File: src/rtl/dcache_pkg.sv
// Shared definitions for the direct-mapped write-through data cache:
// load/store funct3 encodings, controller states and an opcode helper.
package dcache_pkg;

  localparam logic [2:0] LB  = 3'b000;
  localparam logic [2:0] LH  = 3'b001;
  localparam logic [2:0] LW  = 3'b010;
  localparam logic [2:0] LBU = 3'b100;
  localparam logic [2:0] LHU = 3'b101;
  localparam logic [2:0] SB  = 3'b000;
  localparam logic [2:0] SH  = 3'b001;
  localparam logic [2:0] SW  = 3'b010;

  localparam logic [31:0] BAD_LOAD_WORD = 32'hDEADBEEF;

  typedef enum logic {
    IDLE = 1'b0,
    FILL = 1'b1
  } state_t;

  // True for the five funct3 codes that describe a real load.
  function automatic logic isLoadOp(input logic [2:0] funct3);
    return (funct3 == LB) || (funct3 == LH) || (funct3 == LW) ||
           (funct3 == LBU) || (funct3 == LHU);
  endfunction

endpackage

File: src/rtl/load_store_align.sv
// Byte/half/word alignment for one cache line word: extracts and extends
// load results and merges store data into the line.
module load_store_align
  import dcache_pkg::*;
#(
  parameter int DATA_WIDTH = 32
) (
  input  logic [DATA_WIDTH-1:0] i_lineWord,
  input  logic [DATA_WIDTH-1:0] i_storeData,
  input  logic [1:0]            i_offset,
  input  logic [2:0]            i_funct3,
  output logic [DATA_WIDTH-1:0] o_loadData,
  output logic                  o_loadOk,
  output logic [DATA_WIDTH-1:0] o_mergedWord
);

  logic [7:0]  w_byte;
  logic [15:0] w_half;

  // Pick the addressed byte/half and extend it as the load code asks.
  always_comb begin
    w_byte   = i_lineWord[{i_offset, 3'b000} +: 8];
    w_half   = i_lineWord[{i_offset[1], 4'b0000} +: 16];
    o_loadOk = isLoadOp(i_funct3);
    case (i_funct3)
      LB:      o_loadData = {{(DATA_WIDTH-8){w_byte[7]}}, w_byte};
      LH:      o_loadData = {{(DATA_WIDTH-16){w_half[15]}}, w_half};
      LW:      o_loadData = i_lineWord;
      LBU:     o_loadData = {{(DATA_WIDTH-8){1'b0}}, w_byte};
      LHU:     o_loadData = {{(DATA_WIDTH-16){1'b0}}, w_half};
      default: o_loadData = DATA_WIDTH'(BAD_LOAD_WORD);
    endcase
  end

  // Overlay the store data onto the line word; halves land at a&~1.
  always_comb begin
    o_mergedWord = i_lineWord;
    case (i_funct3)
      SB:      o_mergedWord[{i_offset, 3'b000} +: 8]     = i_storeData[7:0];
      SH:      o_mergedWord[{i_offset[1], 4'b0000} +: 16] = i_storeData[15:0];
      SW:      o_mergedWord = i_storeData;
      default: o_mergedWord = i_lineWord;
    endcase
  end

endmodule

File: src/rtl/dcache.sv
// Direct-mapped, one-word-per-line, write-through / no-write-allocate data
// cache. Load misses take one extra FILL cycle, then replay as a hit.
// Optional hit/miss counters are built when DCACHE_STATS_EN is defined.
module dcache
  import dcache_pkg::*;
#(
  parameter int ADDRESS_WIDTH = 32,
  parameter int DATA_WIDTH    = 32,
  parameter int SETS          = 8
) (
  input  logic                     clk,
  input  logic                     rst,
  input  logic [ADDRESS_WIDTH-1:0] a,
  input  logic                     we,
  input  logic                     re,
  input  logic [DATA_WIDTH-1:0]    writedata,
  input  logic [2:0]               memcontrol,
  output logic [DATA_WIDTH-1:0]    readdata,
  output logic                     stall,
  output logic [ADDRESS_WIDTH-1:0] mem_a,
  output logic                     mem_we,
  output logic [DATA_WIDTH-1:0]    mem_writedata,
  output logic [2:0]               mem_memcontrol,
  input  logic [DATA_WIDTH-1:0]    mem_readdata
`ifdef DCACHE_STATS_EN
  ,
  output logic [31:0]              hit_count,
  output logic [31:0]              miss_count
`endif
);

  localparam int IDX_W = $clog2(SETS);
  localparam int TAG_W = ADDRESS_WIDTH - 2 - IDX_W;
  localparam int LINE_W = ADDRESS_WIDTH - 2;

  state_t r_state;
  state_t w_next;

  logic [SETS-1:0]       r_valid;
  logic [TAG_W-1:0]      r_tag  [SETS];
  logic [DATA_WIDTH-1:0] r_data [SETS];
  logic [LINE_W-1:0]     r_fillLine;

  logic [IDX_W-1:0]      w_idx;
  logic [TAG_W-1:0]      w_tag;
  logic                  w_hit;
  logic [DATA_WIDTH-1:0] w_loadData;
  logic                  w_loadOk;
  logic [DATA_WIDTH-1:0] w_merged;

  logic                  w_lineWrite;
  logic [IDX_W-1:0]      w_lineIdx;
  logic [TAG_W-1:0]      w_lineTag;
  logic [DATA_WIDTH-1:0] w_lineData;

  assign w_idx = a[2 +: IDX_W];
  assign w_tag = a[ADDRESS_WIDTH-1 -: TAG_W];
  assign w_hit = r_valid[w_idx] && (r_tag[w_idx] == w_tag);

  load_store_align #(
    .DATA_WIDTH(DATA_WIDTH)
  ) u_align (
    .i_lineWord  (r_data[w_idx]),
    .i_storeData (writedata),
    .i_offset    (a[1:0]),
    .i_funct3    (memcontrol),
    .o_loadData  (w_loadData),
    .o_loadOk    (w_loadOk),
    .o_mergedWord(w_merged)
  );

  // Next state, cache outputs, downstream port and line-write request.
  always_comb begin
    w_next         = r_state;
    stall          = 1'b0;
    readdata       = '0;
    mem_a          = a;
    mem_we         = 1'b0;
    mem_writedata  = writedata;
    mem_memcontrol = memcontrol;
    w_lineWrite    = 1'b0;
    w_lineIdx      = w_idx;
    w_lineTag      = w_tag;
    w_lineData     = w_merged;
    if (rst) begin
      w_next = IDLE;
    end else begin
      case (r_state)
        IDLE: begin
          if (we) begin
            mem_we      = 1'b1;
            w_lineWrite = w_hit;
          end else if (re) begin
            if (!w_loadOk) begin
              readdata = w_loadData;
            end else if (w_hit) begin
              readdata = w_loadData;
            end else begin
              stall  = 1'b1;
              w_next = FILL;
            end
          end
        end
        FILL: begin
          stall          = 1'b1;
          mem_a          = {r_fillLine, 2'b00};
          mem_memcontrol = LW;
          w_lineWrite    = 1'b1;
          w_lineIdx      = r_fillLine[IDX_W-1:0];
          w_lineTag      = r_fillLine[LINE_W-1 -: TAG_W];
          w_lineData     = mem_readdata;
          w_next         = IDLE;
        end
      endcase
    end
  end

  // Controller state and valid bits; only these are cleared by reset.
  always_ff @(posedge clk) begin
    if (rst) begin
      r_state <= IDLE;
      r_valid <= '0;
    end else begin
      r_state <= w_next;
      if (w_lineWrite) r_valid[w_lineIdx] <= 1'b1;
    end
  end

  // Line tag/data storage and the captured miss address, never reset.
  always_ff @(posedge clk) begin
    if (w_lineWrite) begin
      r_tag[w_lineIdx]  <= w_lineTag;
      r_data[w_lineIdx] <= w_lineData;
    end
    if (r_state == IDLE && w_next == FILL) r_fillLine <= a[ADDRESS_WIDTH-1:2];
  end

`ifdef DCACHE_STATS_EN
  logic        r_replay;
  logic [31:0] r_hitCount;
  logic [31:0] r_missCount;
  logic        w_countHit;
  logic        w_countMiss;

  assign w_countMiss = (r_state == IDLE) && (w_next == FILL);
  assign w_countHit  = !rst && (r_state == IDLE) && !we && re && w_loadOk &&
                       w_hit && !r_replay;
  assign hit_count   = r_hitCount;
  assign miss_count  = r_missCount;

  // Hit/miss counters; the post-fill replay hit is not counted.
  always_ff @(posedge clk) begin
    if (rst) begin
      r_replay    <= 1'b0;
      r_hitCount  <= '0;
      r_missCount <= '0;
    end else begin
      r_replay <= (r_state == FILL);
      if (w_countHit)  r_hitCount  <= r_hitCount + 32'd1;
      if (w_countMiss) r_missCount <= r_missCount + 32'd1;
    end
  end
`endif

endmodule

File: config.mk
export PLATFORM = ihp-sg13g2
export DESIGN_NAME = dcache
export DESIGN_NICKNAME = d
export VERILOG_FILES = /design/src/rtl/dcache_pkg.sv /design/src/rtl/load_store_align.sv /design/src/rtl/dcache.sv
export SDC_FILE = /design/constraint.sdc
export NUM_CORES = 1
export LEC_CHECK = 0
export ABC_AREA = 1
export BUFFER_PORTS_ARGS = -buffer_cell sg13g2_buf_2
export CAP_MARGIN = 25
export CORE_ASPECT_RATIO = 1.75
export CORE_MARGIN = 25
export CORE_UTILIZATION = 56
export DETAILED_ROUTE_END_ITERATION = 6
export PLACE_DENSITY_LB_ADDON = 0.2
export SYNTH_ARGS = -nofsm -noshare
export SYNTH_HDL_FRONTEND = slang
export SYNTH_HIERARCHICAL = 1
export SYNTH_SLANG_ARGS = --single-unit
File: constraint.sdc
create_clock -name clk -period 3.6 [get_ports clk]
set_clock_uncertainty 0.15 [all_clocks]
set_input_delay 1.08 -clock clk [delete_from_list [all_inputs] [get_ports clk]]
set_output_delay 1.08 -clock clk [all_outputs]
set_load 0.03 [all_outputs]
==> run summary <==
The detailed router finished its first iteration with 2,267 violations. The clock reaches the later pin of the worst-skew pair after 0.33 ns. The path class of the tightest hold or removal check is reg -> reg.

The total of buffers placed on input and output ports is 203. The power density over cell area is 218 nW/µm². The half-perimeter wire length after detailed placement came out at 114,000 µm.

The number of buffers added by the clock tree synthesis step came out at 81. The antenna diode count is 0. The number of placement rows came out at 114.

The wire length on Metal2 is 78,800 µm. The part of the Yosys area used for sequential elements is 0.412. The internal power consumption is 12.6 mW. The slowest cell on the critical path is sg13g2_nand3_1. The hold-fix buffer count after cts is 0.

The net switching power of the design came out at 3.12 mW. The average wire per cell in the routed design came out at 29.0 µm. The final weighted congestion in routability-driven placement is 0.589. The max-fanout violation count was 1. The top routing layer in use is Metal5. The core area came out at 107,000 µm².

The longest clock path from root to sink contains 3 buffers. The total iterations of the first detailed-routing run is 5. The fraction of final layout cells sized beyond drive strength 1 came out at 0.327.

STA classifies the critical path endpoint as an output pin. The maximum VDD drop came out at 13,900 µV. The total number of tap cells came out at 0. At the pin with the least slew margin, the transition time is 0.674 ns. The share of total power in the clock network is 0.321. The maximum clock rate is 0.248 GHz. The relative slew slack came out at 0.731.

Walking the worst path, the cells encountered are buf_16 > buf_16 > buf_2 > buf_8 > nor2_1 > nand3b_1 > nand3_1 > nand2_1 > nor2_2 > nor2_2 > nand2_2 > nor2_2 > nand2_2 > nor2b_2 > nand2_2 > nand2_2 > inv_8 > buf_2 > buf_1 > a21o_1 > buf_4. The net total in the final layout is 5,110. Clock-pin slew was measured on the worst setup and hold paths at 0.02 ns.

The run finished, with violations left. At the worst endpoint, the required time is 2.37 ns. Each instance of the synthesized netlist takes up on average 15.5 µm². Once routing completed, OpenROAD measured the worst setup slack at -0.429 ns. The Metal3 wire length is 54,600 µm.

The worst setup slack after placement came out at -0.623 ns. The number of hold-slack violations in the final timing report is 0. In the routed design, unresolved DRC markers number 0. The number of setup violations in the final report came out at 33. After detailed routing, the total wire length is 145,000 µm. The initial utilization of the core area, before any placement, comes to 0.568. The part of the total power dissipated in combinational logic is 0.123. Dividing the detail-routed via count by the number of cells gives 5.88. For this design the static power due to leakage is 2710 nW. The die footprint is 145,000 µm².

The number of clock sinks seen by CTS came out at 511. For this run, the number of Yosys warnings is 4. The routed design uses 12,000 µm of Metal4 wire. The vertical die dimension is 486 µm.

Of the total power, the share spent switching nets is 0.199. In this run the horizontal extent of the chip is 299 µm. The critical setup path kind is in -> out. The number of distinct library cells after synthesis is 32. TritonCTS built the clock tree.

The post-route setup TNS is -12.72 ns. The sum of buffers and inverters on the critical path is 8. Counting stages on the worst path, the most repeated cell is sg13g2_nand2_2. The summed instance area of the synthesized netlist came out at 60,800 µm². For this run, the total global-route usage over all layers was measured as 0.129. From synthesis to final layout, the design area changed by 18.6%. The library cell used most frequently in the layout, excluding fill and tap cells, is sg13g2_nand2_2.

The largest stage delay on the critical path is 0.14 ns. The checks that failed: fanout limit, setup timing. The post-route clock period utilization came out at 1.12. The count of boundary I/O pins is 204. Summed over all layers, the global routing overflow is 0.

The tree is rooted in a sg13g2_buf_16. The number of pins exceeding their max-slew limit in the final report is 0. Setup repair after global routing could not meet its margin everywhere. After technology mapping, the gate count stands at 3,927.

The initial antenna violation count came out at 0. The number of H-tree levels came out at 4. The maximum number of pins on one net before global-route repair is 17. The detail route stage leaves a number of antenna-violating nets equal to 0. The top fanout value on the critical path is 8. The detailed router placed 29,442 vias in this run. Broken down by cell family, the worst path's largest delay share belongs to simple AND/OR/NAND/NOR gates. The final critical-path required period is 4.03 ns. The count of maximum capacitance violations came out at 0. The fraction of power consumed by sequential logic is 0.556. The global-route wire length before repair is 214,000 µm. STA classifies the critical path startpoint as an input port. For this run, the leading register cell type out of synthesis is sg13g2_dfrbpq_1. The number of flip-flops and latches in the synthesized netlist is 511. The number of global-route vias before repair is 28,138. The data arrival time of the critical path is 2.80 ns. In the layout the commonest cells are sg13g2_nand2_2 (880), sg13g2_nand3_1 (657), sg13g2_dfrbpq_1 (511), sg13g2_tiehi (511), sg13g2_nand2_1 (418).
metrics by stage:
stage / hold WS [ns] / utilization / instance area, µm² / cells / total power [mW]
2_1_floorplan: 0.113 / - / 65400 / 4437 / 10.0
3_3_place_gp: 0.123 / 0.630 / 67400 / 4907 / 10.6
3_5_place_dp: 0.126 / 0.630 / 67400 / 4911 / 10.7
4_1_cts: 0.133 / 0.672 / 71800 / 4999 / 15.7
5_1_grt: 0.143 / 0.674 / 72100 / 5006 / 16.1
6_report: 0.131 / 0.674 / 72100 / 5006 / 15.7
worst min-delay path, cell delays in order (launching register included):
cell and delay, ns:
sg13g2_dfrbpq_1 0.17, sg13g2_nand2_1 0.04, sg13g2_nand2_1 0.04
registers in the layout (all words and copies together), names as in the netlist:
register and cells:
r_state 1, r_fillLine 30, r_tag 216, r_valid 8, r_data 256
worst paths after layout:
path	from	endpoint	slack [ns]	depth (start not counted)
min	r_tag[0][17]$_DFFE_PP_	r_tag[0][17]$_DFFE_PP_	0.13	2
min reg2reg	r_tag[0][17]$_DFFE_PP_	r_tag[0][17]$_DFFE_PP_	0.13	2
max reg2reg	r_tag[4][12]$_DFFE_PP_	r_tag[0][16]$_DFFE_PP_	1.14	21
max	a[4]	stall	-0.43	21
metal layers:
layer   up-vias  track usage
Metal1    14662            -
Metal2    13486        0.350
Metal3     1284        0.173
Metal4       10       0.0134
Metal5        -            0
synth_stat cells, types with 34 or more instances:
library cell | instances | area, µm²
sg13g2_a21oi_1 | 139 | 1260
sg13g2_buf_1 | 108 | 784
sg13g2_buf_16 | 106 | 4810
sg13g2_buf_2 | 129 | 1170
sg13g2_dfrbpq_1 | 511 | 25000
sg13g2_inv_1 | 227 | 1240
sg13g2_mux2_1 | 64 | 1160
sg13g2_nand2_1 | 427 | 3100
sg13g2_nand2_2 | 871 | 9480
sg13g2_nand2b_1 | 93 | 844
sg13g2_nand3_1 | 657 | 5960
sg13g2_nor2_1 | 150 | 1090
sg13g2_nor3_1 | 34 | 308
sg13g2_o21ai_1 | 244 | 2210
power by group through the flow:
stage	combinational, mW	sequential, mW	clock, mW
after floorplan	1.32	8.73	0
after global placement	1.83	8.78	0
after detailed placement	1.86	8.80	0
after CTS	1.90	8.74	5.04
after global routing	2.11	8.78	5.24
final	1.93	8.74	5.04
cell type report:
cell class / instances / area (µm²)
tie cells: 511 / 3710
inverters: 233 / 1350
repair buffers: 877 / 11200
clock buffers: 81 / 3670
multi-input cells: 2792 / 27100
flip-flops and latches: 511 / 25000
clock inverters: 1 / 5.44
fillers: 5375 / 34900
kinds of logic after synthesis:
| kind of cell | after synthesis | synth area share |
|---|---|---|
| other cells | 1 | 0.000119 |
| flops | 511 | 0.412 |
| compound gates | 397 | 0.0602 |
| xor+xnor | 6 | 0.00143 |
| simple gates | 2325 | 0.359 |
| mux | 64 | 0.0191 |
| buf+inv | 623 | 0.148 |
repair_timing:
item                                    CTS  global route
endpoints found under the setup margin   33            33
pin swaps                                34            21
setup buffers                             6             7
gates resized for setup                 101            28
No activity file was read; power rests on OpenSTA's default activity.
